[src/rtl/i2s_tx_serializer_if.sv]
`default_nettype none
// ============================================================================
// Module   : i2s_tx_serializer_if
// Brief    : Stereo sample-pair stream (valid/ready) feeding the I2S serializer.
// Revision : 1.0
// ============================================================================
interface i2s_tx_serializer_if #(
   parameter int SAMPLE_W = 24
);
   logic                  s_vld;
   logic                  s_rdy;
   logic [2*SAMPLE_W-1:0] s_data;

   modport master (output s_vld, output s_data, input s_rdy);
   modport slave  (input s_vld, input s_data, output s_rdy);
endinterface
`default_nettype wire

[src/rtl/i2s_tx_serializer.sv]
`default_nettype none
// ============================================================================
// Module   : i2s_tx_serializer
// Brief    : I2S bus-master transmitter; generates BCLK/WS and shifts out one
//            stereo pair per frame, zero-filling on underrun.
// Revision : 1.0
// ============================================================================
module i2s_tx_serializer #(
   parameter int SAMPLE_W = 24,
   parameter int SLOT_W   = 32,
   parameter int BCLK_DIV = 4
) (
   input  wire                clk,
   input  wire                rst_n,
   input  wire                en,
   i2s_tx_serializer_if.slave s_if,
   output logic               bclk,
   output logic               ws,
   output logic               sd,
   output logic               underrun,
   output logic [15:0]        underrun_cnt
);
   localparam int DIV_W = $clog2(BCLK_DIV);
   localparam int BIT_W = $clog2(2*SLOT_W);

   localparam logic [0:0] S_IDLE = 1'b0;
   localparam logic [0:0] S_RUN  = 1'b1;

   localparam logic [DIV_W-1:0] C_RISE  = DIV_W'(BCLK_DIV/2 - 1);
   localparam logic [DIV_W-1:0] C_FALL  = DIV_W'(BCLK_DIV - 1);
   localparam logic [BIT_W-1:0] C_LAST  = BIT_W'(2*SLOT_W - 1);
   localparam logic [BIT_W-1:0] C_SLOT  = BIT_W'(SLOT_W);
   localparam logic [BIT_W-1:0] C_WS_LO = BIT_W'(SLOT_W - 1);
   localparam logic [BIT_W-1:0] C_WS_HI = BIT_W'(2*SLOT_W - 2);
   localparam logic [BIT_W-1:0] C_SMP   = BIT_W'(SAMPLE_W);

   logic [0:0]          state_q, state_d;
   logic [DIV_W-1:0]    div_cnt_q, div_cnt_d;
   logic [BIT_W-1:0]    bit_idx_q, bit_idx_d;
   logic                bclk_q, bclk_d;
   logic                ws_q, ws_d;
   logic                sd_q, sd_d;
   logic [SAMPLE_W-1:0] left_q, left_d;
   logic [SAMPLE_W-1:0] right_q, right_d;
   logic [15:0]         underrun_cnt_q, underrun_cnt_d;

   logic                w_rise, w_fall, w_last, w_frame;
   logic [BIT_W-1:0]    w_nb, w_pos, w_idx;
   logic [SAMPLE_W-1:0] w_word, w_shift;
   logic                w_nb_ws, w_nb_sd;

   assign w_rise  = (state_q == S_RUN) && (div_cnt_q == C_RISE);
   assign w_fall  = (state_q == S_RUN) && (div_cnt_q == C_FALL);
   assign w_last  = (bit_idx_q == C_LAST);
   // Gated by rst_n so no pair is offered while the block is held in reset.
   assign w_frame = rst_n && en && ((state_q == S_IDLE) || (w_fall && w_last));

   // Bit that the next fall edge enters, and its slot position / payload bit.
   assign w_nb    = bit_idx_q + BIT_W'(1);
   assign w_pos   = (w_nb >= C_SLOT) ? (w_nb - C_SLOT) : w_nb;
   assign w_word  = (w_nb < C_SLOT) ? left_q : right_q;
   assign w_idx   = C_SMP - w_pos;
   assign w_shift = w_word >> w_idx;
   assign w_nb_sd = (w_pos != '0) && (w_pos <= C_SMP) && w_shift[0];
   assign w_nb_ws = (w_nb >= C_WS_LO) && (w_nb <= C_WS_HI);

   always_comb begin
      state_d        = state_q;
      div_cnt_d      = div_cnt_q;
      bit_idx_d      = bit_idx_q;
      bclk_d         = bclk_q;
      ws_d           = ws_q;
      sd_d           = sd_q;
      left_d         = left_q;
      right_d        = right_q;
      underrun_cnt_d = underrun_cnt_q;

      if (state_q == S_RUN) begin
         div_cnt_d = w_fall ? '0 : div_cnt_q + DIV_W'(1);
         if (w_rise) begin
            bclk_d = 1'b1;
         end
         if (w_fall) begin
            bclk_d = 1'b0;
            if (w_last) begin
               bit_idx_d = '0;
               ws_d      = 1'b0;
               sd_d      = 1'b0;
               if (!en) begin
                  state_d = S_IDLE;
               end
            end else begin
               bit_idx_d = w_nb;
               ws_d      = w_nb_ws;
               sd_d      = w_nb_sd;
            end
         end
      end else begin
         div_cnt_d = '0;
         bit_idx_d = '0;
         bclk_d    = 1'b0;
         ws_d      = 1'b0;
         sd_d      = 1'b0;
      end

      // Bit 0 of a frame is the delay bit with ws low, so only the pair is loaded here.
      if (w_frame) begin
         state_d = S_RUN;
         left_d  = s_if.s_vld ? s_if.s_data[2*SAMPLE_W-1:SAMPLE_W] : '0;
         right_d = s_if.s_vld ? s_if.s_data[SAMPLE_W-1:0] : '0;
         if (!s_if.s_vld && (underrun_cnt_q != 16'hFFFF)) begin
            underrun_cnt_d = underrun_cnt_q + 16'd1;
         end
      end
   end

   always_ff @(posedge clk or negedge rst_n) begin
      if (!rst_n) begin
         state_q        <= S_IDLE;
         div_cnt_q      <= '0;
         bit_idx_q      <= '0;
         bclk_q         <= 1'b0;
         ws_q           <= 1'b0;
         sd_q           <= 1'b0;
         left_q         <= '0;
         right_q        <= '0;
         underrun_cnt_q <= '0;
      end else begin
         state_q        <= state_d;
         div_cnt_q      <= div_cnt_d;
         bit_idx_q      <= bit_idx_d;
         bclk_q         <= bclk_d;
         ws_q           <= ws_d;
         sd_q           <= sd_d;
         left_q         <= left_d;
         right_q        <= right_d;
         underrun_cnt_q <= underrun_cnt_d;
      end
   end

   assign s_if.s_rdy   = w_frame;
   assign underrun     = w_frame && !s_if.s_vld;
   assign bclk         = bclk_q;
   assign ws           = ws_q;
   assign sd           = sd_q;
   assign underrun_cnt = underrun_cnt_q;
endmodule
`default_nettype wire

[src/flat_wrapper.sv]
// flat-port wrapper written by rule: the top's interface ports become plain ports
module i2s_tx_serializer_flat 
#(
   parameter int SAMPLE_W = 24,
   parameter int SLOT_W   = 32,
   parameter int BCLK_DIV = 4
)
  (clk, rst_n, en, bclk, ws, sd, underrun, underrun_cnt, s_if_s_vld, s_if_s_data, s_if_s_rdy);
  i2s_tx_serializer_if #(.SAMPLE_W(SAMPLE_W)) s_if_i ();
  input  wire clk;
  input  wire rst_n;
  input  wire en;
  output logic bclk;
  output logic ws;
  output logic sd;
  output logic underrun;
  output logic [15:0] underrun_cnt;
  input wire logic [$bits(s_if_i.s_vld)-1:0] s_if_s_vld;
  input wire logic [$bits(s_if_i.s_data)-1:0] s_if_s_data;
  output wire logic [$bits(s_if_i.s_rdy)-1:0] s_if_s_rdy;
  assign s_if_i.s_vld = s_if_s_vld;
  assign s_if_i.s_data = s_if_s_data;
  assign s_if_s_rdy = s_if_i.s_rdy;
  i2s_tx_serializer #(.SAMPLE_W(SAMPLE_W), .SLOT_W(SLOT_W), .BCLK_DIV(BCLK_DIV)) u_core (.clk(clk), .rst_n(rst_n), .en(en), .s_if(s_if_i), .bclk(bclk), .ws(ws), .sd(sd), .underrun(underrun), .underrun_cnt(underrun_cnt));
endmodule
[config.mk]
export PLATFORM = ihp-sg13g2
export DESIGN_NAME = i2s_tx_serializer_flat
export DESIGN_NICKNAME = d
export VERILOG_FILES = /design/src/rtl/i2s_tx_serializer_if.sv /design/src/rtl/i2s_tx_serializer.sv /design/src/flat_wrapper.sv
export SDC_FILE = /design/constraint.sdc
export NUM_CORES = 1
export LEC_CHECK = 0
export ABC_AREA = 1
export BUFFER_PORTS_ARGS = -buffer_cell sg13g2_buf_4
export CAP_MARGIN = 0
export CORE_MARGIN = 25
export CORE_UTILIZATION = 60
export CTS_CLUSTER_DIAMETER = 80
export DETAILED_ROUTE_END_ITERATION = 8
export PLACE_DENSITY = 0.95
export SLEW_MARGIN = 10
export SYNTH_ARGS = -nofsm -noshare
export SYNTH_HDL_FRONTEND = slang
export SYNTH_SLANG_ARGS = --single-unit
[constraint.sdc]
create_clock -name clk -period 3.52 [get_ports clk]
set_clock_uncertainty 0.1 [all_clocks]
set_input_delay 0.704 -clock clk [delete_from_list [all_inputs] [get_ports clk]]
set_output_delay 0.704 -clock clk [all_outputs]
set_load 0.02 [all_outputs]
# Word level (Yosys, flattened, before mapping)
# Index checks and enable logic that the tools add are counted.
# word_totals
register_bits,76
input_bits,52
output_inout_bits,21
wordCells,64
# classes
add_sub_neg,5
order_cmp,5
n_eq_ne,6
shift,1
mux,23
bitwise_logic,1
reduce_logical,14
# op_table
op,n
two-way mux 24 bit,3
two-way mux 6 bit,4
right shift 24 x 6 -> 1 bit,1
"adder 16 x 1 -> 16 bit, second input constant",1
"!= test 16 bit, second input constant",1
two-way mux 1 bit,14
logical AND 1 bit,10
"adder 6 x 1 -> 6 bit, second input constant",1
"== test 6 bit, second input constant",1
">= comparator 6 x 5 -> 1 bit, second input constant",1
">= comparator 6 bit, second input constant",1
"<= comparator 6 x 5 -> 1 bit, second input constant",1
"<= comparator 6 bit, second input constant",1
"< comparator 6 bit, second input constant",1
nonzero test 6 bit,1
"subtractor 5 x 6 -> 6 bit, first input constant",1
"subtractor 6 bit, second input constant",1
two-way mux 2 bit,2
"!= test 3 bit, second input constant",1
"adder 2 x 1 -> 2 bit, second input constant",1
"== test 2 x 1 -> 1 bit, second input constant",1
"== test 2 bit, second input constant",1
"!= test 2 bit, second input constant",1
AND reduction 2 bit,1
3 further kinds,3

# Longest topological paths before layout
# Gate-level depths: netlist of the first run.
# logic_depth
ltp_word,9
mapped_depth,15
mapped_depth_nobuf,15

# Least setup slack after synthesis of the first run
# OpenSTA, ideal clock, no wires.
# synth_timing
path_kind,input port to output port
from,in en
to,out s_if_s_rdy
arrival_ns,1.319
required_ns,2.716
slack_ns,1.397
path_stages,7
path_buffers,3
cell_sequence,nand2_1 -> inv_1 -> nand2_1 -> buf_2 -> buf_1 -> buf_1 -> inv_1
# synth_via
elab_chain_cells,2
# synth_rtl
element,line_no,rtl
"start, declared",flat_wrapper.sv:12,input wire en;
logical AND 1 bit (2 in series),i2s_tx_serializer.sv:56,assign w_frame = rst_n && en && ((state_q == S_IDLE) || (w_fall && w_last));
"end, declared",flat_wrapper.sv:20,output wire logic [$bits(s_if_i.s_rdy)-1:0] s_if_s_rdy;
# Every way passes these cells.

# Worst setup path in the final report of the first run
# layout_timing
from,reg u_core.bit_idx_q[3]
to,out underrun
# layout_via
elab_chain_cells,5
# layout_rtl
element,line_no,rtl
"start, declared",i2s_tx_serializer.sv:39,"logic [BIT_W-1:0] bit_idx_q, bit_idx_d;"
"start signal, assigned",i2s_tx_serializer.sv:131,bit_idx_q <= bit_idx_d;
== test 6 bit,i2s_tx_serializer.sv:54,assign w_last = (bit_idx_q == C_LAST);
logical AND 1 bit,i2s_tx_serializer.sv:56,
logical OR 1 bit,i2s_tx_serializer.sv:56,
logical AND 1 bit,i2s_tx_serializer.sv:56,
logical AND 1 bit,i2s_tx_serializer.sv:142,assign underrun = w_frame && !s_if.s_vld;
"end, declared",flat_wrapper.sv:16,output logic underrun;
# Every way passes these cells.

==> run summary, run 1 <==
Critical Path Sink Type - output port
Reg2Reg Capture Point - u_core.underrun_cnt[4]$_DFFE_PN0P_
CP bufs+invs - 1
Leading area contributor after synthesis - dfrbpq_1
Via count - 3671
Number of max-cap violations - 0
Resized Gates After CTS - 0
DIE HEIGHT - 157.9 um
CP max FO - 7
CTS Hold Bufs - 0
Synthesis-to-layout area growth - 21.69%
H-tree depth - 4
Sequential-to-total area share from yosys stat - 53.30%
Synth cell types - 23
N_diodes - 0
CP startpoint kind - flip-flop
Metal2 usage in global routing - 24.11%
Global-route usage over all layers - 8.654%
Worst hold stages - 1
Max Root-Sink Buffers - 2
Router iterations before antenna repair - 5
Yosys warnings - 1
Slowest stage delay, CP - 0.23 ns
Worst-Skew Late Latency - 0.33 ns
CTS tree - built
Min-delay worst type - flip-flop to flip-flop
Synth top area cells - dfrbpq_1, a21oi_1, nand2_1
Final Hold Fails - 0
Outcome - finished, violations left
Post-synthesis cell area - 6985 um2
Reg2Reg Depth - 11
Initial core utilization - 61.66%
Leak Pwr - 0.2487 uW
Endpoints failing setup - 0
Tap cells - 0
Max Slew Vio Count - 0
Sink Count - 76
Peak Freq - 394.0 MHz
First-pass GRT wire length - 23710 um
Post-Synthesis Cells - 465
Post-synth top cells - a21oi_1, dfrbpq_1, inv_1
Port-buffer cells - 72
Tightest Pin Transition - 0.3746 ns
Syn_area_per_cell - 15.02 um2
RSZ-0062 raised after global routing - false
Grt Metal4 use - 0.2797%
Top-count cell post-synth - a21oi_1
Clock power share - 33.6%
Setup_tns - 0 ns
Worst r2r src - u_core.underrun_cnt[0]$_DFFE_PN0P_
Maximum VDD drop - 2.624 mV
Pint - 1452 uW
Top_reg_cell synth - dfrbpq_1
Seq pwr share - 63.4%
Number of cell rows - 28
Post-route ant nets - 0
Io pins - 73
Normalized max-slew margin - 85.06%
Placed instance area - 8087 um2
Vias in the first global route - 3497
Max-fanout violation count - 1
Routed wire per std cell - 26.52 um
Grt total ovfl - 0
Post-DP HPWL - 11830 um
Cts bufs inserted - 17
Net Count, Synth - 517
Fin crit period - 2.538 ns
Reg-to-reg slack, setup - 1.23 ns
Number of post-CTS setup repair buffers - 0
Die width - 157.9 um
FILL cells - 450
CTS root buffer - buf_4
Net Switching - 246.6 uW
Logic gate share of total power - 3.0%
P per Cell Area - 199.8 nW/um2
Die ar. - 24930 um2
Routability cong. - 0.5113
Final design area excluding fillers - 8500 um2
Core ar. - 11330 um2
Net Sw Frac - 14.52%
GR Util Metal3 - 11.75%
CP dominant cell by count - nand2_1
CTS clk-pin slew, worst paths - 0.03 ns
Top cell type's share of synthesized area - 53.30%
Vias per inst - 6.373
Global route hottest layer - Metal2
# DRC - 0
First DRT Iteration DRCs - 287
Synth Register Bits - 76
Hold path start - u_core.div_cnt_q[0]$_DFF_PN0_
CP cell instances - nand2_1 > nor2_1 > nand3_1 > a21oi_1 > nand2_1 > nor2_2 > buf_4
Share of cells above drive strength 1 - 16.67%
Hold Path End - u_core.div_cnt_q[0]$_DFF_PN0_
Req. time, crit path - 2.72 ns
Failing checks - max-fanout violations
Critical path class - flip-flop to output port
Post-Layout Cell Count - 576
Placed Cells - 555
CP top delay family - simple AND/OR/NAND/NOR gates
Worst Path Arrival - 1.73 ns
Initial antenna violation count - 0
Critical-path top delay cell - dfrbpq_1
Drt total wl - 15270 um
Post-route clock period utilization - 72.10%
Largest net degree at the start of global routing - 17
Final net count - 626
cells by family (layout without fill, tap and decap cells):
kind of cell | Yosys count | count (layout) | share of synthesized area (%)
AO/OA/AOI/OAI | 139 | 139 | 18.62
XOR/XNOR | 12 | 12 | 2.494
buffers and inverters | 100 | 211 | 9.507
flip-flops | 76 | 76 | 53.30
AND/OR/NAND/NOR | 138 | 138 | 16.08
worst reg2reg max path, stage by stage (launching register included):
cell and delay [ns]:
dfrbpq_1 0.24, nand2_2 0.09, nor3_2 0.14, nand4_1 0.25
nor3_2 0.20, nand3_1 0.21, nor3_2 0.14, nand3_1 0.29
nand2_2 0.13, buf_1 0.21, nand2_1 0.11, nand2_1 0.06
power by group through the flow:
stage / Combinational, uW / Sequential, uW / Clock, uW
after global placement: 50.0 / 1090 / 0
final: 51.7 / 1080 / 570
after global routing: 55.4 / 1080 / 610
after CTS: 51.8 / 1080 / 575
after detailed placement: 51.6 / 1090 / 0
after floorplan: 5.63 / 1090 / 0
worst max path at each step:
| stage | end | cells past startpoint | startpoint | slack, ns |
|---|---|---|---|---|
| final | underrun | 7 | u_core.bit_idx_q[3]$_DFFE_PN0P_ | 0.98 |
| after global routing | underrun | 7 | u_core.bit_idx_q[3]$_DFFE_PN0P_ | 0.79 |
| after CTS | underrun | 7 | u_core.bit_idx_q[3]$_DFFE_PN0P_ | 0.99 |
| after detailed placement | u_core.underrun_cnt[4]$_DFFE_PN0P_ | 11 | u_core.underrun_cnt[0]$_DFFE_PN0P_ | 1.36 |
| after global placement | underrun | 6 | rst_n | 1.38 |
| after floorplan | s_if_s_rdy | 7 | en | 1.40 |
layer usage:
layer	part of all wire [%]	up-vias	wire length (um)
Metal4	7.7	5	1174
Metal2	53	1689	8111
Metal1	-	1798	-
Metal3	39	179	5950
Metal5	0.24	-	36
through the flow:
stage	utilization (%)	hold slack (ns)	setup slack [ns]	total power (uW)
after floorplan	-	0.1452	1.397	1093
after global placement	71.38	0.1574	1.380	1137
after detailed placement	71.38	0.1791	1.356	1138
after CTS	75.03	0.1871	0.9940	1704
after global routing	75.03	0.2027	0.7944	1742
final	75.03	0.1881	0.9819	1699
sequential cells by signal, summed over array words and instances, names as in the netlist:
| signal | cells |
|---|---|
| u_core.bit_idx_q | 6 |
| u_core.right_q | 24 |
| u_core.bclk | 1 |
| u_core.div_cnt_q | 2 |
| u_core.left_q | 24 |
| u_core.sd | 1 |
| u_core.underrun_cnt | 16 |
| u_core.ws | 1 |
| u_core.state_q | 1 |
cell usage in the layout, fill, tap and decap left out, drive strengths merged:
cell	count
xor2	3
a221oi	1
nand4	1
nand2b	1
a21o	2
o21ai	11
inv	79
nor3	8
xnor2	9
buf	132
dfrbpq	76
nor2	22
a22oi	15
nand3	32
nand2	70
a21oi	110
nor2b	4
layout make-up:
type	instances	area (um2)	area share, %
Clock inverter	4	21.77	0.2561
Timing Repair Buffer	115	1357	15.97
Sequential cell	76	3723	43.80
Inverter	75	408.2	4.803
Clock buffer	17	391.9	4.610
Multi-Input combinational cell	289	2598	30.57
(Power assumes the default switching activity.)
==> run 2: changes to the inputs <==
--- a/config.mk
+++ b/config.mk
@@ -9,10 +9,10 @@
 export BUFFER_PORTS_ARGS = -buffer_cell sg13g2_buf_4
 export CAP_MARGIN = 0
 export CORE_MARGIN = 25
-export CORE_UTILIZATION = 60
+export CORE_UTILIZATION = 51
 export CTS_CLUSTER_DIAMETER = 80
 export DETAILED_ROUTE_END_ITERATION = 8
-export PLACE_DENSITY = 0.95
+export PLACE_DENSITY = 0.89
 export SLEW_MARGIN = 10
 export SYNTH_ARGS = -nofsm -noshare
 export SYNTH_HDL_FRONTEND = slang
==> constraint.sdc (replaced) <==
create_clock -name clk -period 2.1 [get_ports clk]
set_clock_uncertainty 0.1 [all_clocks]
set_input_delay 0.42 -clock clk [delete_from_list [all_inputs] [get_ports clk]]
set_output_delay 0.42 -clock clk [all_outputs]
set_load 0.02 [all_outputs]
==> run 2 against run 1 <==
Against the previous run:
- the run still ends with max-fanout violations unresolved
- critical path depth is 5 higher
- register-to-register slack worse by 1.1 ns
- first-iteration DRC count is 10% lower
- sequential power is 67% higher
- clock-buffer cell count stayed put
- utilization is 9.7 points lower
- clock power is 68% higher
- worst setup slack worse by 0.84 ns
- final cell count is 2.1% higher
- total power is 68% higher
- die area is 12% higher
- sequential share of layout area is 0.54 points lower
==> run summary, run 2 (synthesized netlist as in run 1, its figures left out) <==
Outcome - finished, violations left
Failing checks - max-fanout violations
CTS tree - built
Synthesis-to-layout area growth - 23.19%
Placed instance area - 8156 um2
Post-route clock period utilization - 93.24%
DIE HEIGHT - 167.0 um
Tap cells - 0
Peak Freq - 510.7 MHz
Max-fanout violation count - 1
Critical Path Sink Type - flip-flop
Worst-Skew Late Latency - 0.34 ns
Critical path class - flip-flop to flip-flop
CP startpoint kind - flip-flop
Die ar. - 27900 um2
Initial antenna violation count - 0
Endpoints failing setup - 0
Fin crit period - 1.958 ns
Global-route usage over all layers - 7.232%
Sink Count - 76
Req. time, crit path - 2.22 ns
Tightest Pin Transition - 0.3734 ns
Grt total ovfl - 0
Via count - 3568
Min-delay worst type - input pin to flip-flop
Metal2 usage in global routing - 18.85%
P per Cell Area - 331.0 nW/um2
Number of max-cap violations - 0
Io pins - 73
Final Hold Fails - 0
# DRC - 0
Final net count - 638
Grt Metal4 use - 0.1586%
H-tree depth - 4
Worst Path Arrival - 2.08 ns
First DRT Iteration DRCs - 257
Post-DP HPWL - 11890 um
GR Util Metal3 - 10.84%
Max Slew Vio Count - 0
Vias per inst - 6.068
Routability cong. - 0.5095
Port-buffer cells - 72
Most common cell after layout, fill and taps aside - a21oi_1
Max Root-Sink Buffers - 2
Drt total wl - 14760 um
Worst Hold Margin - 0.1724 ns
First-pass GRT wire length - 23030 um
CP max FO - 8
Initial core utilization - 53.03%
Final design area excluding fillers - 8606 um2
Routed wire per std cell - 25.10 um
Maximum VDD drop - 11.21 mV
Die width - 167.0 um
Share of cells above drive strength 1 - 17.69%
CTS Hold Bufs - 0
Normalized max-slew margin - 85.11%
Global route hottest layer - Metal2
Cts bufs inserted - 17
CTS clk-pin slew, worst paths - 0.03 ns
CTS root buffer - buf_4
Number of cell rows - 30
Leak Pwr - 0.3490 uW
FILL cells - 634
N_diodes - 0
Core ar. - 13170 um2
Highest-count cells in the layout ignoring fill and taps - a21oi_1, inv_1, dfrbpq_1
Post-route ant nets - 0
Largest net degree at the start of global routing - 17
Vias in the first global route - 3467
Router iterations before antenna repair - 4
-- run 2: power breakdown --
group | switching, uW | internal (uW)
registers | 0 | 1800
logic | 37.3 | 49.9
clock network | 376 | 580
-- run 2: stage by stage --
| stage | total power [uW] | setup TNS (ns) | std cells | util [%] | setup slack [ns] |
|---|---|---|---|---|---|
| after detailed placement | 1909 | 0 | 564 | 61.91 | 0.07104 |
| final | 2849 | 0 | 588 | 65.33 | 0.1420 |
| after CTS | 2861 | 0 | 585 | 65.06 | 0.03862 |
| after global placement | 1907 | 0 | 564 | 61.91 | 0.2672 |
| after global routing | 2928 | -0.1564 | 588 | 65.33 | -0.04927 |
| after floorplan | 1832 | 0 | 465 | - | 0.3372 |
-- run 2: critical path, stage by stage, from the launching register on --
cell and delay, ns:
dfrbpq_1 0.24, nand2_2 0.10, nor3_2 0.14, nand4_1 0.12, buf_2 0.12, nor3_2 0.12
nand3_1 0.18, nor3_2 0.15, nand3_1 0.15, nand2_2 0.10, buf_1 0.19, nand2_1 0.09
nand2_1 0.04
-- run 2: timing repair --
action,in CTS,in global routing
setup endpoints to repair,0,11
resized for setup,0,5
setup buffers,0,3
endpoints found under the hold margin,0,0
-- run 2: path summary, 6_finish.rpt --
path / end / startpoint / slack, ns / depth (start not counted)
hold reg to reg: u_core.div_cnt_q[0]$_DFF_PN0_ / u_core.div_cnt_q[0]$_DFF_PN0_ / 0.17 / 1
setup reg to reg: u_core.underrun_cnt[7]$_DFFE_PN0P_ / u_core.underrun_cnt[0]$_DFFE_PN0P_ / 0.14 / 12
hold / removal: u_core.left_q[3]$_DFFE_PN0P_ / s_if_s_data[27] / 0.17 / 3
min in group asynchronous: u_core.left_q[11]$_DFFE_PN0P_ / rst_n / 0.18 / 1
max in group asynchronous: u_core.right_q[20]$_DFFE_PN0P_ / rst_n / 1.02 / 4
setup / recovery: u_core.underrun_cnt[7]$_DFFE_PN0P_ / u_core.underrun_cnt[0]$_DFFE_PN0P_ / 0.14 / 12
-- run 2: final cells by class --
type / count / area [um2] / share of cell area, %
clock inverter: 4 / 21.77 / 0.2530
timing repair buffer: 127 / 1453 / 16.89
sequential: 76 / 3723 / 43.26
clock buffer: 17 / 391.9 / 4.554
multi-input combinational: 289 / 2605 / 30.28
inverter: 75 / 410.1 / 4.765
-- run 2: metal layers --
metal | wire length, um | vias to the layer above
Metal1 | - | 1836
Metal5 | 21 | -
Metal3 | 6156 | 157
Metal2 | 7813 | 1571
Metal4 | 767 | 4
==> run 3: changes to the inputs <==
--- a/config.mk
+++ b/config.mk
@@ -9,10 +9,11 @@
 export BUFFER_PORTS_ARGS = -buffer_cell sg13g2_buf_4
 export CAP_MARGIN = 0
 export CORE_MARGIN = 25
-export CORE_UTILIZATION = 51
+export CORE_UTILIZATION = 56
 export CTS_CLUSTER_DIAMETER = 80
 export DETAILED_ROUTE_END_ITERATION = 8
-export PLACE_DENSITY = 0.89
+export PLACE_DENSITY = 0.93
+export RECOVER_POWER = 25
 export SLEW_MARGIN = 10
 export SYNTH_ARGS = -nofsm -noshare
 export SYNTH_HDL_FRONTEND = slang
==> constraint.sdc (replaced) <==
create_clock -name clk -period 2.23 [get_ports clk]
set_clock_uncertainty 0.1 [all_clocks]
set_input_delay 0.446 -clock clk [delete_from_list [all_inputs] [get_ports clk]]
set_output_delay 0.446 -clock clk [all_outputs]
set_load 0.02 [all_outputs]
==> run 3 against run 2 <==
Against the previous run:
- the flow still finishes with violations (max-fanout violations)
- sequential share of layout area rose by 0.24 points
- worst setup slack got worse by 0.012 ns
- sequential power fell by 6%
- die area fell by 6.3%
- first-iteration DRC count rose by 23%
- utilization rose by 5.1 points
- routed wire length fell by 0.10%
- register-to-register slack improved by 0.09 ns
- via count rose by 1.3%
- clock power fell by 6.1%
==> run summary, run 3 (synthesized netlist as in run 1, its figures left out) <==
Outcome - finished, violations left
Failing checks - max-fanout violations
Post-route clock period utilization - 94.17%
Sink Count - 76
Via count - 3616
GR Util Metal3 - 11.53%
Final design utilization - 70.41%
N_diodes - 0
Worst hold stages - 1
Global-route usage over all layers - 7.824%
Net Switching - 387.6 uW
Worst r2r src - u_core.underrun_cnt[0]$_DFFE_PN0P_
Setup_tns - 0 ns
Placed instance area - 8132 um2
Fin crit period - 2.100 ns
Critical path class - flip-flop to output port
Most common cell after layout, fill and taps aside - a21oi_1
Tap cells - 0
Worst Path Arrival - 1.55 ns
Reg-to-reg slack, setup - 0.23 ns
Core ar. - 12150 um2
Share of cells above drive strength 1 - 16.78%
Router iterations before antenna repair - 4
Initial antenna violation count - 0
Highest-count cells in the layout ignoring fill and taps - a21oi_1, inv_1, dfrbpq_1
Vias per inst - 6.192
Final Hold Fails - 0
Maximum VDD drop - 4.922 mV
DIE HEIGHT - 161.7 um
Tightest Pin Transition - 0.2429 ns
Routability cong. - 0.5335
Seq pwr share - 63.4%
Cts bufs inserted - 17
Synthesis-to-layout area growth - 22.52%
Reg2Reg Capture Point - u_core.underrun_cnt[5]$_DFFE_PN0P_
CTS clk-pin slew, worst paths - 0.03 ns
Peak Freq - 476.2 MHz
Reg2Reg Depth - 12
P per Cell Area - 313.1 nW/um2
Number of cell rows - 29
Max Root-Sink Buffers - 2
Logic gate share of total power - 3.0%
Global route hottest layer - Metal2
# DRC - 0
Min-delay worst type - flip-flop to flip-flop
Post-DP HPWL - 11650 um
Clock power share - 33.5%
Max-fanout violation count - 1
Number of max-cap violations - 0
Crit path launch - u_core.bit_idx_q[0]$_DFFE_PN0P_
Post-route ant nets - 0
CP max FO - 8
Initial core utilization - 57.47%
Die width - 161.7 um
Die ar. - 26140 um2
Critical Path Sink Type - output port
Worst setup path endpoint - underrun
Worst-Skew Late Latency - 0.34 ns
Max Slew Vio Count - 0
CTS tree - built
CTS root buffer - buf_4
CP startpoint kind - flip-flop
Drt total wl - 14740 um
Port-buffer cells - 72
Normalized max-slew margin - 90.31%
Leak Pwr - 0.2907 uW
First DRT Iteration DRCs - 317
Metal2 usage in global routing - 20.58%
RSZ-0062 raised after global routing - false
Endpoints failing setup - 0
Req. time, crit path - 1.68 ns
Io pins - 73
Largest net degree at the start of global routing - 17
H-tree depth - 4
Pint - 2291 uW
Total power - 2679 uW
Net Sw Frac - 14.47%
Routed wire per std cell - 25.24 um
Grt Metal4 use - 0.2603%
Vias in the first global route - 3473
Final net count - 634
Final design area excluding fillers - 8559 um2
Grt total ovfl - 0
First-pass GRT wire length - 22970 um
## run 3: cell count changes in the layout (fill, tap and decap cells not counted), sizes merged
| cell | previous run | this run |
|---|---|---|
| buf | 144 | 140 |
## run 3: how the worst min path moves through the flow
stage                     slack, ns                     startpoint                             to
after CTS                      0.18  u_core.div_cnt_q[0]$_DFF_PN0_  u_core.div_cnt_q[0]$_DFF_PN0_
after global routing           0.16                s_if_s_data[31]   u_core.left_q[7]$_DFFE_PN0P_
after floorplan                0.15  u_core.div_cnt_q[0]$_DFF_PN0_  u_core.div_cnt_q[0]$_DFF_PN0_
after global placement         0.16  u_core.div_cnt_q[0]$_DFF_PN0_  u_core.div_cnt_q[0]$_DFF_PN0_
final                          0.17  u_core.div_cnt_q[0]$_DFF_PN0_  u_core.div_cnt_q[0]$_DFF_PN0_
after detailed placement       0.17  u_core.div_cnt_q[0]$_DFF_PN0_  u_core.div_cnt_q[0]$_DFF_PN0_
## run 3: per-layer routing
layer / wire length (um) / vias to the layer above / part of all wire [%]
Metal1: - / 1826 / -
Metal2: 7589 / 1624 / 51
Metal3: 6235 / 166 / 42
Metal4: 918 / 0 / 6.2
Metal5: 0 / - / 0
## run 3: critical path: stages (launching register included)
cell      delay (ns)
dfrbpq_1        0.23
nand2_1         0.11
inv_1           0.15
nand3_1         0.14
a21oi_1         0.11
nand2_1         0.12
nor2_2          0.19
buf_4           0.17
## run 3: layout make-up
class / count / area, um2
clock buffers: 17 / 391.9
fillers: 546 / 3596
multi-input cells: 289 / 2602
flip-flops and latches: 76 / 3723
inverters: 75 / 408.2
clock inverters: 4 / 21.77
repair buffers: 123 / 1412
## run 3: power groups by stage
stage	clock network (uW)	registers (uW)	logic (uW)
floorplan	0	1720	8.87
global placement	0	1720	80.1
detailed placement	0	1720	81.7
CTS	911	1700	82.2
global route	975	1700	86.9
finish	898	1700	81.4
## run 3: what timing repair did
item / CTS / global route
setup buffers: 0 / 2
endpoints found under the hold margin: 0 / 0
hold buffers: 0 / 0
resized for setup: 0 / 1
endpoints found under the setup margin: 0 / 9
## run 3: metrics by stage
stage | hold slack (ns) | setup slack, ns | cells
floorplan | 0.1452 | 0.4412 | 465
global placement | 0.1572 | 0.3865 | 561
detailed placement | 0.1696 | 0.2474 | 561
CTS | 0.1796 | 0.09209 | 582
global route | 0.1644 | 0.008620 | 584
finish | 0.1710 | 0.1301 | 584
